[config.mk]
export PLATFORM = asap7
export DESIGN_NAME = image_proc_frame_ctrl
export DESIGN_NICKNAME = d
export VERILOG_FILES = /design/src/rtl/image_proc_frame_ctrl.sv
export SDC_FILE = /design/constraint.sdc
export NUM_CORES = 1
export LEC_CHECK = 0
export ABC_AREA = 1
export BUFFER_PORTS_ARGS = -buffer_cell BUFx4_ASAP7_75t_R
export CORE_MARGIN = 2
export CORE_UTILIZATION = 52
export CORNER = BC
export CTS_CLUSTER_SIZE = 8
export DETAILED_ROUTE_END_ITERATION = 12
export PLACE_DENSITY = 0.85
export SLEW_MARGIN = 40
export SYNTH_ARGS = -nofsm -noshare
export SYNTH_HDL_FRONTEND = slang
export SYNTH_SLANG_ARGS = --single-unit
[constraint.sdc]
# times in ps, capacitances in fF
create_clock -name iCLK -period 230 [get_ports iCLK]
set_input_delay 34.5 -clock iCLK [delete_from_list [all_inputs] [get_ports iCLK]]
set_output_delay 34.5 -clock iCLK [all_outputs]
set_load 5 [all_outputs]
[src/rtl/image_proc_frame_ctrl.sv]
// rtl/image_proc_frame_ctrl.sv - frame sequencer: sensor timing alignment, pixel coordinates, frame-stable mode
// Gates sensor pixels into the Bayer/edge datapath and reports frame count and timing errors.
module image_proc_frame_ctrl #(
  parameter int H_ACTIVE     = 1280,
  parameter int V_ACTIVE     = 960,
  parameter int WARMUP_LINES = 2,
  parameter int MODE_W       = 2
) (
  input  logic              iCLK,
  input  logic              iRST,
  input  logic              iEN,
  input  logic              iFVAL,
  input  logic              iLVAL,
  input  logic [11:0]       iDATA,
  input  logic [MODE_W-1:0] iMODE,
  output logic [10:0]       oX_Cont,
  output logic [10:0]       oY_Cont,
  output logic [11:0]       oDATA,
  output logic              oDVAL,
  output logic              oMASK,
  output logic [MODE_W-1:0] oMODE,
  output logic [15:0]       oFrame_Cont,
  output logic              oBUSY,
  output logic [1:0]        oERR
);

  typedef enum logic [2:0] {IDLE, SYNC, WAIT_FRAME, ACTIVE, HBLANK} state_t;

  localparam logic [10:0] H_END  = 11'(H_ACTIVE);
  localparam logic [10:0] V_END  = 11'(V_ACTIVE);
  localparam logic [10:0] H_LAST = 11'(H_ACTIVE - 1);
  localparam logic [10:0] V_LAST = 11'(V_ACTIVE - 1);
  localparam logic [10:0] WARM   = 11'(WARMUP_LINES);

  state_t            state;
  logic              fvalD, lvalD;
  logic [MODE_W-1:0] modeMeta, modeSync;
  logic [10:0]       xCnt, yCnt;

  logic fvalRise, fvalFall, lvalRise, lvalFall;
  assign fvalRise = iFVAL & ~fvalD;
  assign fvalFall = ~iFVAL & fvalD;
  assign lvalRise = iLVAL & ~lvalD;
  assign lvalFall = ~iLVAL & lvalD;

  assign oBUSY = (state == ACTIVE) || (state == HBLANK);

  // Coordinates of the pixel present on iDATA this cycle; line/frame starts force X (and Y) to 0.
  logic        pixTake, pixInRange;
  logic [10:0] pixX, pixY;
  always_comb begin
    pixTake = 1'b0;
    pixX    = xCnt;
    pixY    = yCnt;
    case (state)
      WAIT_FRAME: if (iEN && fvalRise && iLVAL) begin
        pixTake = 1'b1;
        pixX    = '0;
        pixY    = '0;
      end
      ACTIVE: pixTake = !fvalFall && iLVAL;
      HBLANK: if (!fvalFall && lvalRise) begin
        pixTake = 1'b1;
        pixX    = '0;
      end
      default: ;
    endcase
    pixInRange = (pixX < H_END) && (pixY < V_END);
  end

  always_ff @(posedge iCLK or posedge iRST) begin
    if (iRST) begin
      state       <= IDLE;
      fvalD       <= 1'b0;
      lvalD       <= 1'b0;
      modeMeta    <= '0;
      modeSync    <= '0;
      xCnt        <= '0;
      yCnt        <= '0;
      oX_Cont     <= '0;
      oY_Cont     <= '0;
      oDATA       <= '0;
      oDVAL       <= 1'b0;
      oMASK       <= 1'b0;
      oMODE       <= '0;
      oFrame_Cont <= '0;
      oERR        <= '0;
    end else begin
      fvalD    <= iFVAL;
      lvalD    <= iLVAL;
      modeMeta <= iMODE;
      modeSync <= modeMeta;
      oDVAL    <= pixTake & iFVAL & pixInRange;

      case (state)
        IDLE:       if (iEN) state <= SYNC;
        SYNC:       if (!iFVAL) state <= WAIT_FRAME;
        WAIT_FRAME: begin
          if (!iEN) begin
            state <= IDLE;
          end else if (fvalRise) begin
            state <= ACTIVE;
            oMODE <= modeSync;
            xCnt  <= '0;
            yCnt  <= '0;
          end
        end
        ACTIVE: begin
          // Frame end wins over a coincident line end: no extra row is counted.
          if (fvalFall) begin
            state       <= WAIT_FRAME;
            oFrame_Cont <= oFrame_Cont + 16'd1;
          end else if (lvalFall) begin
            state <= HBLANK;
            yCnt  <= (yCnt < V_END) ? yCnt + 11'd1 : V_END;
            if (xCnt < H_END) oERR[0] <= 1'b1;
          end
        end
        HBLANK: begin
          if (fvalFall) begin
            state       <= WAIT_FRAME;
            oFrame_Cont <= oFrame_Cont + 16'd1;
          end else if (lvalRise) begin
            state <= ACTIVE;
            xCnt  <= '0;
          end
        end
        default: state <= IDLE;
      endcase

      if (pixTake) begin
        oDATA   <= iDATA;
        oX_Cont <= (pixX < H_END) ? pixX : H_LAST;
        oY_Cont <= (pixY < V_END) ? pixY : V_LAST;
        oMASK   <= pixY < WARM;
        xCnt    <= (pixX < H_END) ? pixX + 11'd1 : H_END;
        if (!pixInRange) oERR[1] <= 1'b1;
      end
    end
  end

endmodule

[asap7_excerpts/config.mk]
# From asap7/config.mk (excerpt)
# A value set with ?= is a default, which the design's own settings replace.
export DONT_USE_CELLS          = *x1p*_ASAP7* *xp*_ASAP7*
export DONT_USE_CELLS          += SDF* ICG*
export IO_PLACER_H             ?= M4
export IO_PLACER_V             ?= M5
export MIN_ROUTING_LAYER       ?= M2
export MIN_CLK_ROUTING_LAYER   ?= M4
export MAX_ROUTING_LAYER       ?= M7
[asap7_excerpts/tech.lef]
# From asap7/lef/asap7_tech_1x_201209.lef (excerpt)
LAYER M2
  TYPE ROUTING ;
  DIRECTION HORIZONTAL ;
  WIDTH 0.018 ;
  PITCH 0.045 0.036 ;
END M2
LAYER M3
  TYPE ROUTING ;
  DIRECTION VERTICAL ;
  PITCH 0.036 ;
  WIDTH 0.018 ;
END M3
LAYER M4
  TYPE ROUTING ;
  DIRECTION HORIZONTAL ;
  PITCH 0.048 ;
  WIDTH 0.024 ;
END M4
LAYER M5
  TYPE ROUTING ;
  DIRECTION VERTICAL ;
  PITCH 0.048 ;
  WIDTH 0.024 ;
END M5
LAYER M6
  TYPE ROUTING ;
  DIRECTION HORIZONTAL ;
  PITCH 0.064 ;
  WIDTH 0.032 ;
END M6
LAYER M7
  TYPE ROUTING ;
  DIRECTION VERTICAL ;
  PITCH 0.064 ;
  WIDTH 0.032 ;
  TYPE ROUTING ;
  DIRECTION VERTICAL ;
END M7
# From asap7/lef/asap7sc7p5t_28_R_1x_220121a.lef (excerpt)
SITE asap7sc7p5t
  CLASS CORE ;
  SIZE 0.054 BY 0.270 ;
END asap7sc7p5t
[asap7_excerpts/setRC.tcl]
# From asap7/setRC.tcl (excerpt)
# kohm/um and fF/um, for estimates until the routed wires are extracted.
set_layer_rc -layer M2 -resistance 4.62311E-02 -capacitance 1.84542E-01
set_layer_rc -layer M3 -resistance 3.63251E-02 -capacitance 1.53955E-01
set_layer_rc -layer M4 -resistance 2.03083E-02 -capacitance 1.89434E-01
set_layer_rc -layer M5 -resistance 1.93005E-02 -capacitance 1.71593E-01
set_layer_rc -layer M6 -resistance 1.18619E-02 -capacitance 1.76146E-01
set_layer_rc -layer M7 -resistance 1.25311E-02 -capacitance 1.47030E-01
set_wire_rc -signal -resistance 3.23151E-02 -capacitance 1.73323E-01
set_wire_rc -clock -resistance 5.13971E-02 -capacitance 1.44549E-01
[asap7_excerpts/cells.lib]
/* An excerpt, not the whole library; the values are those that the flow read. Cells: for some kinds
   of gate, the type with the most instances after synthesis (run 1). Some cells of the worst setup
   path after layout (run 1) are included. Some of that path's arcs have their delay table, with
   only the index points near the path's slews and loads. Of an arc's conditions, only those that
   set its delay on the path are kept. Further tables are examples, with their first few index
   points only. All files have the units and conditions of the first. Everything else is left out.
   */
/* asap7/lib/NLDM/asap7sc7p5t_AO_RVT_FF_nldm_211120.lib.gz */
library (asap7sc7p5t_AO_RVT_FF_nldm_211120) {
  delay_model : table_lookup;
  capacitive_load_unit (1,ff);
  leakage_power_unit : "1pW";
  time_unit : "1ps";
  voltage_unit : "1V";
  input_threshold_pct_fall : 50;
  input_threshold_pct_rise : 50;
  nom_temperature : 0;
  nom_voltage : 0.77;
  output_threshold_pct_fall : 50;
  output_threshold_pct_rise : 50;
  slew_lower_threshold_pct_fall : 10;
  slew_lower_threshold_pct_rise : 10;
  slew_upper_threshold_pct_fall : 90;
  slew_upper_threshold_pct_rise : 90;
  operating_conditions (PVT_0P77V_0C) {
    process : 1;
    temperature : 0;
    voltage : 0.77;
  }
  lu_table_template (delay_template_7x7_x1) {
    variable_1 : input_net_transition;
    variable_2 : total_output_net_capacitance;
  }
  power_lut_template (power_template_7x7_x1) {
    variable_1 : input_transition_time;
    variable_2 : total_output_net_capacitance;
  }
  cell (AO21x1_ASAP7_75t_R) {
    area : 0.08748;
    leakage_power () {
      value : 82.0151;
    }
    pin (Y) {
      direction : output;
      function : "(A1 * A2) + (B)";
      max_capacitance : 46.08;
      internal_power () {
        related_pin : "B";
        when : "(!A1 * !A2)";
        rise_power (power_template_7x7_x1) {
          index_1 ("5, 10, 20");
          index_2 ("0.72, 1.44, 2.88");
          values ( \
            "0.124563, 0.130423, 0.135505", \
            "0.118582, 0.123404, 0.128664", \
            "0.11508, 0.119451, 0.125006" \
          );
        }
      }
    }
    pin (A1) {
      direction : input;
      capacitance : 0.620008;
      rise_capacitance : 0.620008;
      fall_capacitance : 0.611597;
    }
    pin (A2) {
      direction : input;
      capacitance : 0.634173;
      rise_capacitance : 0.634173;
      fall_capacitance : 0.634001;
    }
    pin (B) {
      direction : input;
      capacitance : 0.634463;
      rise_capacitance : 0.626818;
      fall_capacitance : 0.634463;
    }
  }
  cell (AOI22x1_ASAP7_75t_R) {
    area : 0.1458;
    pin (Y) {
      direction : output;
      function : "(!A1 * !B1) + (!A1 * !B2) + (!A2 * !B1) + (!A2 * !B2)";
      max_capacitance : 46.08;
      timing () {
        related_pin : "A1";
        timing_sense : negative_unate;
        timing_type : combinational;
        when : "(A2 * !B1 * B2)";
        cell_fall (delay_template_7x7_x1) {
          index_1 ("5, 10");
          index_2 ("1.44, 2.88");
          values ( \
            "7.5836, 10.5997", \
            "8.53401, 11.5702" \
          );
        }
      }
    }
    pin (A1) {
      direction : input;
      capacitance : 1.19891;
      rise_capacitance : 1.19891;
      fall_capacitance : 1.18192;
    }
    pin (A2) {
      direction : input;
      capacitance : 1.33496;
      rise_capacitance : 1.33496;
      fall_capacitance : 1.33453;
    }
    pin (B1) {
      direction : input;
      capacitance : 1.10319;
      rise_capacitance : 1.10246;
      fall_capacitance : 1.10319;
    }
    pin (B2) {
      direction : input;
      capacitance : 1.24856;
      rise_capacitance : 1.23395;
      fall_capacitance : 1.24856;
    }
  }
}
/* asap7/lib/NLDM/asap7sc7p5t_INVBUF_RVT_FF_nldm_220122.lib.gz */
library (asap7sc7p5t_INVBUF_RVT_FF_nldm_211120) {
  lu_table_template (delay_template_7x7_x1) {
    variable_1 : input_net_transition;
    variable_2 : total_output_net_capacitance;
  }
  cell (BUFx6f_ASAP7_75t_R) {
    area : 0.1458;
    pin (Y) {
      direction : output;
      function : "A";
      max_capacitance : 184.32;
      timing () {
        related_pin : "A";
        timing_sense : positive_unate;
        timing_type : combinational;
        cell_fall (delay_template_7x7_x1) {
          index_1 ("10, 20, 40");
          index_2 ("2.88, 5.76");
          values ( \
            "13.3651, 14.9841", \
            "16.4406, 18.0847", \
            "20.8547, 22.59" \
          );
        }
      }
    }
    pin (A) {
      direction : input;
      capacitance : 1.33316;
      rise_capacitance : 1.33316;
      fall_capacitance : 1.32962;
    }
  }
  cell (INVx1_ASAP7_75t_R) {
    area : 0.04374;
    leakage_power () {
      value : 32.6162;
    }
    pin (Y) {
      direction : output;
      function : "!A";
      max_capacitance : 46.08;
    }
    pin (A) {
      direction : input;
      capacitance : 0.683716;
      rise_capacitance : 0.683678;
      fall_capacitance : 0.683716;
    }
  }
  cell (INVx2_ASAP7_75t_R) {
    area : 0.05832;
    pin (Y) {
      direction : output;
      function : "!A";
      max_capacitance : 92.16;
      timing () {
        related_pin : "A";
        timing_sense : negative_unate;
        timing_type : combinational;
        cell_rise (delay_template_7x7_x1) {
          index_1 ("5, 10, 20");
          index_2 ("2.88, 5.76");
          values ( \
            "6.83512, 10.7036", \
            "8.52927, 12.3304", \
            "11.2629, 15.8389" \
          );
        }
      }
    }
    pin (A) {
      direction : input;
      capacitance : 1.32045;
      rise_capacitance : 1.31949;
      fall_capacitance : 1.32045;
    }
  }
}
/* asap7/lib/NLDM/asap7sc7p5t_OA_RVT_FF_nldm_211120.lib.gz */
library (asap7sc7p5t_OA_RVT_FF_nldm_211120) {
  lu_table_template (delay_template_7x7_x1) {
    variable_1 : input_net_transition;
    variable_2 : total_output_net_capacitance;
  }
  cell (OAI21x1_ASAP7_75t_R) {
    area : 0.11664;
    pin (Y) {
      direction : output;
      function : "(!A1 * !A2) + (!B)";
      max_capacitance : 46.08;
      timing () {
        related_pin : "A2";
        timing_sense : negative_unate;
        timing_type : combinational;
        cell_rise (delay_template_7x7_x1) {
          index_1 ("10, 20, 40");
          index_2 ("0.72, 1.44, 2.88");
          values ( \
            "8.79694, 10.7015, 14.4116", \
            "10.6223, 12.7978, 16.8088", \
            "13.2696, 15.9262, 20.5735" \
          );
        }
      }
    }
    pin (A1) {
      direction : input;
      capacitance : 1.23921;
      rise_capacitance : 1.23921;
      fall_capacitance : 1.22492;
    }
    pin (A2) {
      direction : input;
      capacitance : 1.07892;
      rise_capacitance : 1.07761;
      fall_capacitance : 1.07892;
    }
    pin (B) {
      direction : input;
      capacitance : 1.37889;
      rise_capacitance : 1.37827;
      fall_capacitance : 1.37889;
    }
  }
}
/* asap7/lib/NLDM/asap7sc7p5t_SIMPLE_RVT_FF_nldm_211120.lib.gz */
library (asap7sc7p5t_SIMPLE_RVT_FF_nldm_250407) {
  lu_table_template (delay_template_7x7) {
    variable_1 : input_net_transition;
    variable_2 : total_output_net_capacitance;
  }
  cell (NAND2x1_ASAP7_75t_R) {
    area : 0.08748;
    pin (Y) {
      direction : output;
      function : "(!A) + (!B)";
      max_capacitance : 46.08;
      timing () {
        related_pin : "B";
        timing_sense : negative_unate;
        timing_type : combinational;
        cell_fall (delay_template_7x7) {
          index_1 ("5, 10, 20");
          index_2 ("2.88, 5.76, 11.52");
          values ( \
            "9.56679, 15.401, 26.994", \
            "11.0664, 16.9149, 28.5445", \
            "13.8238, 19.9753, 31.6101" \
          );
        }
      }
    }
    pin (A) {
      direction : input;
      capacitance : 1.07898;
      rise_capacitance : 1.07898;
      fall_capacitance : 1.04531;
    }
    pin (B) {
      direction : input;
      capacitance : 1.08055;
      rise_capacitance : 1.07894;
      fall_capacitance : 1.08055;
    }
  }
  cell (NOR2x1_ASAP7_75t_R) {
    area : 0.08748;
    cell_leakage_power : 45.8729;
    leakage_power () {
      value : 45.8729;
    }
    pin (Y) {
      direction : output;
      function : "(!A * !B)";
      max_capacitance : 46.08;
      timing () {
        related_pin : "B";
        timing_sense : negative_unate;
        timing_type : combinational;
        cell_rise (delay_template_7x7) {
          index_1 ("5, 10, 20");
          index_2 ("0.72, 1.44");
          values ( \
            "5.97304, 7.93538", \
            "7.35075, 9.4301", \
            "9.11875, 11.9025" \
          );
        }
      }
    }
    pin (A) {
      direction : input;
      capacitance : 1.08944;
      rise_capacitance : 1.05275;
      fall_capacitance : 1.08944;
    }
    pin (B) {
      direction : input;
      capacitance : 1.10419;
      rise_capacitance : 1.10419;
      fall_capacitance : 1.10223;
    }
  }
}
/* asap7/lib/NLDM/asap7sc7p5t_SEQ_RVT_FF_nldm_220123.lib */
library (asap7sc7p5t_SEQ_RVT_FF_nldm_220123) {
  lu_table_template (delay_template_7x7) {
    variable_1 : input_net_transition;
    variable_2 : total_output_net_capacitance;
  }
  power_lut_template (passive_power_template_7x1) {
    variable_1 : input_transition_time;
  }
  cell (DFFASRHQNx1_ASAP7_75t_R) {
    area : 0.37908;
    leakage_power () {
      value : 190.671;
    }
    pin (QN) {
      direction : output;
      function : "IQN";
      max_capacitance : 46.08;
      timing () {
        related_pin : "CLK";
        timing_sense : non_unate;
        timing_type : rising_edge;
        cell_fall (delay_template_7x7) {
          index_1 ("5, 10, 20");
          index_2 ("0.72, 1.44");
          values ( \
            "36.5224, 40.4407", \
            "38.0546, 41.9779", \
            "40.8568, 44.7739" \
          );
        }
      }
    }
    pin (CLK) {
      direction : input;
      capacitance : 0.503152;
      rise_capacitance : 0.503152;
      fall_capacitance : 0.502958;
      internal_power () {
        when : "(!D * !RESETN * !SETN * !QN)";
        rise_power (passive_power_template_7x1) {
          index_1 ("5, 10");
          values ( \
            "0.3345, 0.32966" \
          );
        }
      }
    }
    pin (D) {
      direction : input;
      capacitance : 0.623429;
      rise_capacitance : 0.623429;
      fall_capacitance : 0.620511;
    }
    pin (RESETN) {
      direction : input;
      capacitance : 0.802909;
      rise_capacitance : 0.802909;
      fall_capacitance : 0.800303;
    }
    pin (SETN) {
      direction : input;
      capacitance : 1.16446;
      rise_capacitance : 1.16211;
      fall_capacitance : 1.16446;
    }
    ff (IQN,IQNN) {
      clear : "!SETN";
      clocked_on : "CLK";
      next_state : "!D";
      preset : "!RESETN";
    }
  }
}
# After elaboration in Yosys (flattened, before gate mapping)
# Cells that the tools add are included.
# word_totals
ff_bits	87
in_bits	19
output_inout_bits	57
wordCells	101
# op_classes
add_sub_neg	3
order_cmp	5
n_eq_ne	17
muxes	30
bitwise	12
n_reduce_logical	18
# op_table
cell	count
$mux 11	15
$pmux 11 s2	3
$mux 3	8
$add 11x1->11 const B	2
$lt 11x10->1 const B	2
$lt 11x11->1 const B	2
$ne 3x3->1 const B	7
$add 16x1->16 const B	1
$pmux 3 s5	1
$reduce_and 5->1	3
$ne 2x2->1 const B	6
$lt 11x2->1 const B	1
$and 1x1->1	6
$eq 3x2->1 const B	2
$not 1->1	6
$logic_and 1x1->1	5
$reduce_and 2->1	2
$reduce_and 4->1	1
$eq 3x1->1 const B	1
$eq 3x3->1 const B	1
$logic_not 3->1	1
$pmux 1 s3	1
$reduce_and 3->1	1
$reduce_bool 3->1	1
5 further kinds	6

# Logic depth before layout (Yosys ltp)
# Gate-level depths: netlist (run 1).
# logic_depth
ltp_word	10
mapped_depth	12
ltp_nobuf	12

# Worst setup path after synthesis (run 1)
# OpenSTA, ideal clock, no wires.
# synth_path
kind	flip-flop to flip-flop
startpoint	register state[1]
endpoint	register oFrame_Cont[9]
setup_ps	15.2
t_arrival_ps	219.7
required_ps	214.8
slack_ps	-4.9
stages_incl_launch_ff	13
synth_period_minus_slack_ps	234.9
cell_sequence	DFFASRHQNx1 > INVx4 > NAND2x2 > NOR2x2 > INVx4 > NAND2x2 > AND2x4 > INVx5 > NOR3x2 > NAND2x2 > NOR2x2 > NAND2x2 > XOR2x1
# synth_between
elab_chain_len	3
word_cells_on_any_way	4
cone_classes	2 x eq/ne; 2 x reduce/logical
# synth_rtl
item	line_no	source
from (decl)	35	state_t state;
from (signal assigned)	73	state <= IDLE;
from (signal assigned)	96	IDLE: if (iEN) state <= SYNC;
from (signal assigned)	97	SYNC: if (!iFVAL) state <= WAIT_FRAME;
$eq 3x2->1 / $eq 3x3->1 (equally long branches)	95	case (state)
$reduce_or 2->1 (no source line) *	-	
$reduce_and 2->1 (no source line) *	-	
to (signal assigned)	112	oFrame_Cont <= oFrame_Cont + 16'd1;
to (signal assigned)	122	oFrame_Cont <= oFrame_Cont + 16'd1;
to (decl)	22	output logic [15:0] oFrame_Cont,
# Every way passes the cells marked *; elsewhere a longest branch is shown, timed or not.
# A chain may end at the register's enable or synchronous reset.

# Worst setup path after layout (run 1)
# layout_path
startpoint	register state[0]
endpoint	register xCnt[9]
# layout_between
elab_chain_len	5
word_cells_on_any_way	16
cone_classes	1 x add/sub; 1 x order compare; 7 x eq/ne; 5 x mux; 2 x reduce/logical
# layout_rtl
item	line_no	source
$eq 3x3->1 / $eq 3x2->1 (equally long branches)	55, 95	
$pmux 11 s2	55	case (state)
$add 11x1->11 / $lt 11x11->1 (equally long branches)	136	xCnt <= (pixX < H_END) ? pixX + 11'd1 : H_END;
$mux 11	136	
$mux 11	131	if (pixTake) begin
to (signal assigned)	136	
to (decl)	38	logic [10:0] xCnt, yCnt;
# Several ways; a longest one is shown, not always the timed one.

# Use of the excerpt's cells after synthesis (run 1)
# synth_cells_by_type
cell	count	area_um2
INVx1	93	4.068
DFFASRHQNx1	85	32.222
AO21x1	53	4.636
NOR2x1	38	3.324
NAND2x1	32	2.799
OAI21x1	22	2.566
AOI22x1	6	0.875
INVx2	6	0.350
BUFx6f	3	0.437
other types (27)	145	16.752
all cells	483	68.030

# Cell delays on the worst setup path of the routed design (run 1)
# Extracted parasitics: loads include the wires, and delays are computed at the effective capacitance, not at the whole load.
# layout_path_start
kind	flip-flop to flip-flop
launch_clock_arrival_ps	48.3
# layout_arcs
cell	arc	edges	input_wire_delay_ps	in_slew_ps	load_cap_fF	arc_delay_ps	out_arrival_ps
DFFASRHQNx1	CLK to QN	rise to fall	0.0	18.5	1.36	43.9	92.2
BUFx6f	A to Y	fall to fall	0.1	18.5	3.63	16.1	108.4
BUFx3	A to Y	fall to fall	0.7	7.5	1.62	13.1	122.3
INVx2	A to Y	fall to rise	0.2	6.2	5.23	10.2	132.6
NOR2x2	A to Y	rise to fall	0.4	17.6	2.95	12.4	145.4
AOI21x1	B to Y	fall to rise	0.2	13.8	6.41	24.5	170.2
BUFx6f	A to Y	rise to rise	1.0	43.3	2.80	19.0	190.2
OAI21x1	A1 to Y	rise to fall	0.2	7.4	2.19	9.2	199.6
NOR2x1	B to Y	fall to rise	0.2	17.4	1.17	10.3	210.1
NAND2x1	B to Y	rise to fall	0.1	14.8	3.74	13.8	224.0
NOR2x2	B to Y	fall to rise	0.8	21.6	2.18	10.9	235.6
BUFx3	A to Y	rise to rise	0.1	13.8	1.48	14.2	249.9
AOI22x1	A1 to Y	rise to fall	0.2	6.5	1.44	7.8	257.9
OAI21x1	A2 to Y	fall to rise	0.2	19.4	0.79	10.7	268.8
# layout_path_end
t_arrival_ps	268.9
required_ps	264.0
slack_ps	-4.9

==> results of run 1 <==
[routing by layer]
metal	up-vias	global-route usage [%]
M1	1884	-
M6	2	0.07536
M4	57	2.569
M5	2	2.518
M7	-	0.09497
M3	342	14.86
M2	2734	16.31
[cell usage in the layout, fill, tap and decap left out, types with 2 or more instances in the layout]
master       count
OAI21x1         22
INVx3            3
DFFASRHQNx1     85
INVx2            6
NAND3x2          2
XOR2x2          11
AOI22x1          6
AO21x1          52
INVx5            2
NAND3x1          4
OA211x2          8
AND2x2          25
BUFx2           13
BUFx4           82
TIEHIx1         85
AO22x1           2
OR4x1            4
AO32x1           6
NOR2x2          12
AND3x1          10
BUFx3           44
OAI22x1          5
OR2x2            2
OA21x2          14
OA22x2           3
NOR3x1           4
INVx1           91
NAND2x1         31
NAND2x2          6
BUFx6f          12
BUFx8            2
AOI21x1          8
AND4x1           2
NOR2x1          36
[path summary, 6_finish.rpt]
path,from,to,slack (ps),cells after the start
max reg2reg,state[0],xCnt[9],-5,13
min in group asynchronous,iRST,oDATA[11],11,3
max in group asynchronous,iRST,oDVAL,161,3
min reg2reg,modeMeta[0],modeSync[0],31,1
min,iDATA[4],oDATA[4],3,2
max,state[0],xCnt[9],-5,13
[registers in the layout, indices dropped and copies added (netlist names)]
signal / cells
state: 3
yCnt: 10
oDVAL: 1
modeMeta: 2
oMASK: 1
oFrame_Cont: 16
fvalD: 1
oX_Cont: 11
modeSync: 2
xCnt: 11
oMODE: 2
oDATA: 12
oY_Cont: 10
lvalD: 1
oERR: 2
[power by group through the flow]
stage	sequential [uW]	combinational, uW	clock (uW)
2_1_floorplan	819	1050	0
3_3_place_gp	845	1370	0
3_5_place_dp	849	1390	0
4_1_cts	821	1490	336
5_1_grt	830	1640	355
6_report	822	1580	331
[kinds of logic after synthesis]
group | share of synthesized area, %
simple gates | 21.05
xor+xnor | 2.850
flops | 47.36
other cells | 0.1286
compound gates | 19.85
buf+inv | 8.766
[cells in the mapped netlist (all sizes together)]
cell type,instances
OR5,1
NAND3,6
OAI22,5
OAI21,22
AO21,53
AND2,26
OR2,2
AOI21,8
NAND2,37
NOR3,5
OR4,4
AOI22,6
DFFASRHQN,85
NOR2,48
TIELO,1
AND4,2
TIEHI,1
OA22,3
XOR2,12
AO22,2
OA21,14
AND3,10
INV,102
AO32,6
OA211,8
BUF,14
[worst reg2reg max path: stages (launching register included)]
cell	delay [ps]
DFFASRHQNx1	44
BUFx6f	16
BUFx3	14
INVx2	10
NOR2x2	13
AOI21x1	25
BUFx6f	20
OAI21x1	9
NOR2x1	10
NAND2x1	14
NOR2x2	12
BUFx3	14
AOI22x1	8
OAI21x1	11
[metrics by stage]
step / utilization (%) / power (uW) / hold WS, ps
floorplan: - / 1865 / 24.53
global placement: 65.90 / 2219 / 31.05
detailed placement: 65.90 / 2241 / 31.14
CTS: 68.75 / 2646 / 1.490
global route: 70.74 / 2822 / 0.2605
finish: 70.74 / 2730 / 2.942
[layout make-up]
class                   instances  area, sq um  area share [%]
flip-flops and latches         85        32.22           36.28
multi-input cells             280        30.21           34.02
repair buffers                140        13.89           15.65
inverters                     102        4.768           5.369
tie cells                      86        3.762           4.236
well taps                      82        2.391           2.692
clock buffers                  14        1.487           1.675
clock inverters                 1      0.07290         0.08209
[timing repair]
| action | 4_1_cts | 5_1_grt |
|---|---|---|
| setup buffers | 12 | 20 |
| hold endpoints to repair | 4 | 4 |
| pin swaps | 3 | 17 |
| hold buffers | 6 | 4 |
| cloned | 0 | 0 |
| endpoints found under the setup margin | 39 | 35 |
| resized for setup | 6 | 14 |
==> impl_results.md, run 1 <==
- Top routing layer in use: M7
- Starting DRT DRC Count: 136
- Mapped Area: 68.03 sq um
- Sw frac: 41.56%
- M4 WL post-DR: 171 um
- Lkg Pwr: 0.04858 uW
- First-pass GRT wire length: 2306 um
- Layout Cells excl Fill: 790
- Filler cell count: 589
- Fraction of layout cells with a size suffix above 1: 35.59%
- Max-cap viol count: 0
- Ys Warns: 1
- Initial Util: 54.19%
- Final ANT Viol Nets: 0
- Avg Vias per Cell: 6.356
- Unrepaired setup endpoints after global routing: true
- Pint: 1596 uW
- Die X: 15.44 um
- Largest net degree at the start of global routing: 57
- Hold WC Path Type: primary input to register
- Die H: 15.44 um
- TritonCTS Buffers: 9
- Rows: 41
- Worst-Skew Late Latency: 49 ps
- Final Max Tran Viols: 0
- Clock transition at path regs: 19 ps
- FF+latch count, synth: 85
- Via count: 5021
- CP delay by family, top: buffers and inverters
- Required @ worst endpoint: 264 ps
- Routed length on M2: 520 um
- Drt pass-1 iters: 3
- CP max stage delay: 44 ps
- Final setup viols: 3
- Area share of the largest cell type after synthesis: 47.36%
- Fmax: 4257 MHz
- Worst path slowest cell: DFFASRHQNx1
- Core ar.: 125.5 sq um
- Max rail drop VDD: 7.157 mV
- Clock power frac: 12.1%
- HPWL after detailed placement: 1107 um
- Switch Pwr: 1135 uW
- Final WS setup: -4.896 ps
- Area contributors post-synth: DFFASRHQNx1, AO21x1, INVx1
- Clock skew: 3.502 ps
- Wirelength, routed: 1492 um
- Period utilisation layout: 102.1%
- Die ar.: 238.3 sq um
- Root Driver: BUFx4
- Gr usage total: 7.435%
- Sequential share of the synthesized area: 47.36%
- Final Cell Area: 88.81 sq um
- Status: finished, violations left
- Area Overhead vs Synth: 30.54%
- Failing checks: negative setup slack
- Cells after Synth: 483
- CP Launch Type: register
- Global placer's final weighted congestion: 0.5938
- Flop pwr share: 30.1%
- ANT cells: 0
- CP max FO: 4
- Detail Route M3 WL: 747 um
- DR WL/cell: 1.889 um
- Place WS: -11.44 ps
- Critical path, cell by cell: BUFx6f > BUFx3 > INVx2 > NOR2x2 > AOI21x1 > BUFx6f > OAI21x1 > NOR2x1 > NAND2x1 > NOR2x2 > BUFx3 > AOI22x1 > OAI21x1
- Cell taking the most area after synthesis: DFFASRHQNx1
- Tightest Pin Transition: 168.9 ps
- Crit. End Element: register
- Distinct cells, synth: 36
- Placed instance count: 735
- Final #Nets: 723
- PortBufs: 74
- Syn_area_per_cell: 0.1408 sq um
- Kind of critical path: register to register
- Htree depth: 3
- TritonCTS clock tree: built
- Vias in the first global route: 4641
- Slew HR: 47.23%
- TNS Setup: -11.58 ps
- Max Root-Sink Buffers: 2
- GRT overflow: 0
- Power per cell area: 30750 nW/um^2
- Placement Cell Area: 82.73 sq um
- Final Hold Fails: 0
- CTS sink count: 85
- DRC: 0
- Final min period: 234.9 ps
- IO Count: 76
- Part of the power in combinational logic: 57.8%
- Worst path bufs/invs: 5
- Worst path arrival time: 269 ps
No activity file was read; power rests on OpenSTA's default activity.
==> run 2, diff against run 1 <==
Settings changed: CAP_MARGIN set to 10, REMOVE_ABC_BUFFERS set to 1.
==> run 2 against run 1 <==
Effect of this change: the run still ends with negative setup slack unresolved; highest routed layer is now M5; sequential power up 0.6%; total power up 1.6%; first-iteration DRC count down 43%; critical path type unchanged.
==> impl_results.md, run 2 (synthesis gave the netlist of run 1 again) <==
- Status: finished, violations left
- Failing checks: negative setup slack
- Final Cell Area: 90.26 sq um (+1.6%)
- Required @ worst endpoint: 268 ps (+4 ps)
- Largest regs: oFrame_Cont: 16 flops, oDATA: 12 flops
- R2R cell count: 12 (-1)
- Largest net degree at the start of global routing: 35 (-39%)
- Htree depth: 3 (unchanged)
- Vias in the first global route: 4660 (+0.41%)
- Part of the power in combinational logic: 57.1% (-0.7 points)
- Final setup viols: 10 (+7)
- Tightest Pin Transition: 103.3 ps (-65.52 ps)
- Final Hold Fails: 0 (unchanged)
- Power per cell area: 30720 nW/um^2 (about the same)
- Slew HR: 67.70% (+20 points)
- Switch Pwr: 1162 uW (+2.4%)
- Period utilisation layout: 103.7% (+1.6 points)
- DRC: 0 (unchanged)
- TNS Setup: -42.03 ps (-30.44 ps)
- Sw frac: 41.89% (+0.33 points)
- Clock power frac: 13.0% (+0.9 points)
- Final Max Tran Viols: 0 (unchanged)
- Initial Util: 54.19% (unchanged)
- TritonCTS Buffers: 9 (unchanged)
- CP endpoint: xCnt[10]
- Final WS setup: -8.525 ps (-3.630 ps)
- Most flop-heavy register: oFrame_Cont
- Global placer's final weighted congestion: 0.5778 (-2.7%)
- DR WL/cell: 1.895 um (+0.35%)
- IO Count: 76 (unchanged)
- Flop pwr share: 29.8% (-0.3 points)
- Unrepaired setup endpoints after global routing: true
- Lkg Pwr: 0.04995 uW (+2.8%)
- Avg Vias per Cell: 6.415 (+0.94%)
- PortBufs: 74 (unchanged)
- Kind of critical path: register to register
- Starting DRT DRC Count: 77 (-43%)
- First-pass GRT wire length: 2375 um (+3.0%)
- GRT overflow: 0 (unchanged)
- Pwr Total: 2773 uW (+1.6%)
- Final ANT Viol Nets: 0 (unchanged)
- CP Launch Type: register
- Wirelength, routed: 1520 um (+1.9%)
- Worst path arrival time: 276 ps (+7 ps)
- Most frequent cells in the layout: INVx1, DFFASRHQNx1, TIEHIx1, BUFx4, AO21x1
- End-of-flow core utilization: 71.90% (+1.2 points)
- Via count: 5145 (+2.5%)
- Placement Cell Area: 83.22 sq um (+0.60%)
- Hold WC Path Type: primary input to register
- M4 WL post-DR: 153 um (-11%)
- Die H: 15.44 um (unchanged)
- Fmax: 4192 MHz (-1.5%)
- Top routing layer in use: M5
- Gr usage total: 7.598% (+0.16 points)
- Rows: 41 (unchanged)
- Clock skew: 3.230 ps (-0.2720 ps)
- Max-cap viol count: 0 (unchanged)
- Die X: 15.44 um (unchanged)
- Clock transition at path regs: 20 ps (about the same)
- Detail Route M3 WL: 822 um (+10%)
- Final min period: 238.5 ps (+3.630 ps)
- Reg2reg start: state[2]
- CP max FO: 4 (unchanged)
- Final #Nets: 734 (+1.5%)
- Die ar.: 238.3 sq um (unchanged)
- Area Overhead vs Synth: 32.68%
- Max Root-Sink Buffers: 2 (unchanged)
- Max rail drop VDD: 9.818 mV (+37%)
- ANT cells: 0 (unchanged)
- Fraction of layout cells with a size suffix above 1: 37.22% (+1.6 points)
- TritonCTS clock tree: built
- RR Endpoint: xCnt[10]
- Commonest non-fill, non-tap cell in the layout: INVx1
- CTS sink count: 85 (unchanged)
- Beginning of the critical path: state[2]
- Hold_ws: 4.512 ps (+1.570 ps)
- Worst R2R Setup Slack: -9 ps (-4 ps)
- Worst-Skew Late Latency: 49 ps (about the same)
- HPWL after detailed placement: 1115 um (+0.69%)
- Routed length on M2: 483 um (-7.1%)
- Crit. End Element: register
- Root Driver: BUFx4
- Pint: 1611 uW (+0.97%)
- Drt pass-1 iters: 4 (+1)
- Max FFs per register: 16 (unchanged)
- Core ar.: 125.5 sq um (unchanged)
-- run 2: per-stage QoR --
| step | setup slack [ps] | cells |
|---|---|---|
| after global routing | -13.23 | 802 |
| after floorplan | -84.96 | 553 |
| after detailed placement | -11.46 | 738 |
| after CTS | -4.463 | 773 |
| after global placement | -7.653 | 738 |
| final | -8.525 | 802 |
-- run 2: routing by layer --
metal  vias up  GRT usage (%)
M1        1908              -
M2        2798          15.53
M3         373          16.38
M4          66          2.260
M5           0          2.737
M6           0              0
M7           -              0
-- run 2: timing repair --
item / 4_1_cts / 5_1_grt
setup buffers: 13 / 16
setup endpoints to repair: 31 / 41
hold endpoints to repair: 4 / 12
hold buffers: 6 / 12
pin swaps: 7 / 17
cloned: 0 / 1
resized for setup: 15 / 13
-- run 2: cell type report --
cell class / instances / area [sq um]
clock inverter: 4 / 0.3499
inverter: 102 / 4.811
timing repair buffer: 151 / 14.84
tap: 82 / 2.391
fill: 581 / 35.27
sequential: 85 / 32.22
tie: 86 / 3.762
multi-input combinational: 280 / 30.44
clock buffer: 12 / 1.443
-- run 2: how the worst min path moves through the flow --
| stage | from | end | slack (ps) | cells after the start |
|---|---|---|---|---|
| after detailed placement | modeMeta[1] | modeSync[1] | 32 | 1 |
| final | iFVAL | fvalD | 5 | 2 |
| after global routing | iFVAL | fvalD | 1 | 2 |
| after global placement | modeMeta[0] | modeSync[0] | 31 | 1 |
| after CTS | iDATA[9] | oDATA[9] | 0.2 | 2 |
| after floorplan | iFVAL | fvalD | 25 | 0 |
-- run 2: critical path, stage by stage (launching register included) --
cell and delay [ps]:
DFFASRHQNx1 59, NAND2x2 21, BUFx6f 16, NOR2x2 8, AOI21x1 21, BUFx3 18, OAI21x1 11, NOR2x2 13
NAND2x2 14, NOR2x2 13, INVx3 8, NOR2x1 7, AO21x1 13
-- run 2: power by group through the flow --
stage	Clock (uW)	Combinational [uW]	Sequential [uW]
global placement	0	1400	839
finish	361	1580	827
global route	382	1640	837
floorplan	0	987	841
CTS	363	1530	826
detailed placement	0	1420	843
==> run 3, diff against run 2 <==
Settings changed: CORE_ASPECT_RATIO set to 2, CORE_UTILIZATION 52 to 40, PLACE_DENSITY 0.85 to 0.7.
==> run 3 against run 2 <==
Effect of this change: the flow still finishes with violations (negative setup slack); core utilization decreased by 17 points; largest power group unchanged; critical endpoint unchanged; sequential power down 0.6%; combinational power about the same; die area up 25%; final cell count increased by 5.6%; total power fell by 1.9%; global-route usage decreased by 1.4 points; clock power down 4%; critical path depth did not move; final area up 0.50%; flip-flop and latch count unchanged.
==> impl_results.md, run 3 (synthesis gave the netlist of run 1 again) <==
- Status: finished, violations left
- Failing checks: negative setup slack
- Tightest Pin Transition: 167.6 ps (+64.22 ps)
- Rows: 67 (+63%)
- Layout Cells excl Fill: 847 (+5.6%)
- HPWL after detailed placement: 1214 um (+9.0%)
- Core ar.: 165.1 sq um (+32%)
- Unrepaired setup endpoints after global routing: true
- Global placer's final weighted congestion: 0.5904 (+2.2%)
- Worst-Skew Late Latency: 49 ps (about the same)
- Final Max Tran Viols: 0 (unchanged)
- Max Root-Sink Buffers: 2 (unchanged)
- CP most frequent cell: NOR2x1
- Max rail drop VDD: 6.745 mV (-31%)
- Hold_ws: 4.311 ps (-0.2006 ps)
- CTS sink count: 85 (unchanged)
- Hold WC Path Type: primary input to register
- CP delay by family, top: simple AND/OR/NAND/NOR gates
- TritonCTS Buffers: 9 (unchanged)
- Crit. End Element: register
- CP max FO: 4 (unchanged)
- Initial Util: 41.21% (-13 points)
- Max FFs per register: 16 (unchanged)
- CP Launch Type: register
- Via count: 4924 (-4.3%)
- Final #Nets: 727 (-0.95%)
- Commonest non-fill, non-tap cell in the layout: INVx1
- Vias in the first global route: 4791 (+2.8%)
- Worst path arrival time: 271 ps (-5 ps)
- Largest net degree at the start of global routing: 53 (+51%)
- Final WS setup: -6.669 ps (+1.856 ps)
- DR WL/cell: 1.790 um (-5.6%)
- Root Driver: BUFx4
- GRT overflow: 0 (unchanged)
- Power per cell area: 29980 nW/um^2 (-2.4%)
- Worst path bufs/invs: 3 (unchanged)
- ANT cells: 0 (unchanged)
- Most frequent cells in the layout: INVx1, DFFASRHQNx1, TIEHIx1, BUFx4, AO21x1
- Htree depth: 3 (unchanged)
- Gr usage total: 6.223% (-1.4 points)
- Final Cell Area: 90.72 sq um (+0.50%)
- Clock skew: 3.393 ps (+0.1629 ps)
- First-pass GRT wire length: 2420 um (+1.9%)
- Top routing layer in use: M5
- Die ar.: 296.7 sq um (+25%)
- Starting DRT DRC Count: 101 (+31%)
- Required @ worst endpoint: 264 ps (-3 ps)
- Critical path, cell by cell: BUFx3 > NAND2x1 > NOR2x1 > AOI21x1 > BUFx6f > OAI21x1 > NOR2x1 > NAND2x2 > NOR2x2 > INVx2 > NOR2x1 > AO21x1
- Slew HR: 47.64% (-20 points)
- TNS Setup: -31.12 ps (+10.91 ps)
- IO Count: 76 (unchanged)
- Most flop-heavy register: oFrame_Cont
- Fmax: 4225 MHz (+0.78%)
- Largest regs: oFrame_Cont: 16 flops, oDATA: 12 flops
- Final Hold Fails: 0 (unchanged)
- Placed instance count: 795 (+7.7%)
- Wirelength, routed: 1516 um (-0.26%)
- PortBufs: 74 (unchanged)
- Routed length on M2: 467 um (-3.3%)
- Placement Cell Area: 85.12 sq um (+2.3%)
- Drt pass-1 iters: 4 (unchanged)
- Area Overhead vs Synth: 33.35%
- Die H: 22.44 um (+45%)
- Place WS: -3.793 ps (+7.670 ps)
- Max-cap viol count: 0 (unchanged)
- Lkg Pwr: 0.04856 uW (-2.8%)
- Fraction of layout cells with a size suffix above 1: 36.04% (-1.2 points)
- TritonCTS clock tree: built
- Period utilisation layout: 102.9% (-0.81 points)
- Die X: 13.22 um (-14%)
- M4 WL post-DR: 82 um (-46%)
- Final setup viols: 8 (-2)
- Clock transition at path regs: 20 ps (about the same)
- Worst path slowest cell: DFFASRHQNx1
- Detail Route M3 WL: 898 um (+9.2%)
- Avg Vias per Cell: 5.813 (-9.4%)
- Final min period: 236.7 ps (-1.856 ps)
- Final ANT Viol Nets: 0 (unchanged)
- Kind of critical path: register to register
- CP max stage delay: 53 ps (-6 ps)
- DRC: 0 (unchanged)
run 3: routing by layer:
metal / vias to the layer above / GRT usage [%]
M6: 0 / 0
M5: 0 / 2.588
M3: 222 / 15.11
M7: - / 0
M4: 65 / 1.289
M1: 1893 / -
M2: 2744 / 10.77
run 3: worst reg2reg max path: cells and delay by family, from the launching register on:
| kind | cells | stage delay, ps |
|---|---|---|
| AOI/OAI and AO/OA | 3 | 44 |
| buffers and inverters | 3 | 52 |
| DFF | 1 | 53 |
| and+or+nand+nor | 6 | 74 |
run 3: path summary, 6_finish.rpt:
kind                        startpoint          end  slack [ps]  cells past startpoint
max                           state[1]     xCnt[10]          -7                     12
min in group asynchronous         iRST    oDATA[11]           5                      3
min reg2reg                modeMeta[0]  modeSync[0]          31                      1
min                              iFVAL        fvalD           4                      2
max in group asynchronous         iRST     state[1]         142                      4
max reg2reg                   state[1]     xCnt[10]          -7                     12
run 3: where the power goes:
part | internal [uW] | switching, uW
combinational | 720 | 832
clock | 146 | 200
sequential | 711 | 111
total | 1580 | 1140
run 3: final cells by class:
class	count	area, sq um
multi-input cells	280	30.21
flip-flops and latches	85	32.22
inverters	102	4.753
repair buffers	144	14.20
clock inverters	4	0.3645
clock buffers	12	1.298
tie cells	86	3.762
well taps	134	3.907
fillers	858	74.37
run 3: through the flow:
| stage | utilization, % | total power, uW |
|---|---|---|
| floorplan | - | 1828 |
| global placement | 51.56 | 2267 |
| detailed placement | 51.56 | 2282 |
| CTS | 53.74 | 2691 |
| global route | 54.95 | 2811 |
| finish | 54.95 | 2720 |
run 3: timing repair:
item / 4_1_cts / 5_1_grt
pin swaps: 10 / 13
setup endpoints to repair: 28 / 42
endpoints found under the hold margin: 13 / 12
resized for setup: 12 / 13
hold buffers: 7 / 12
setup buffers: 9 / 8
cloned: 0 / 0
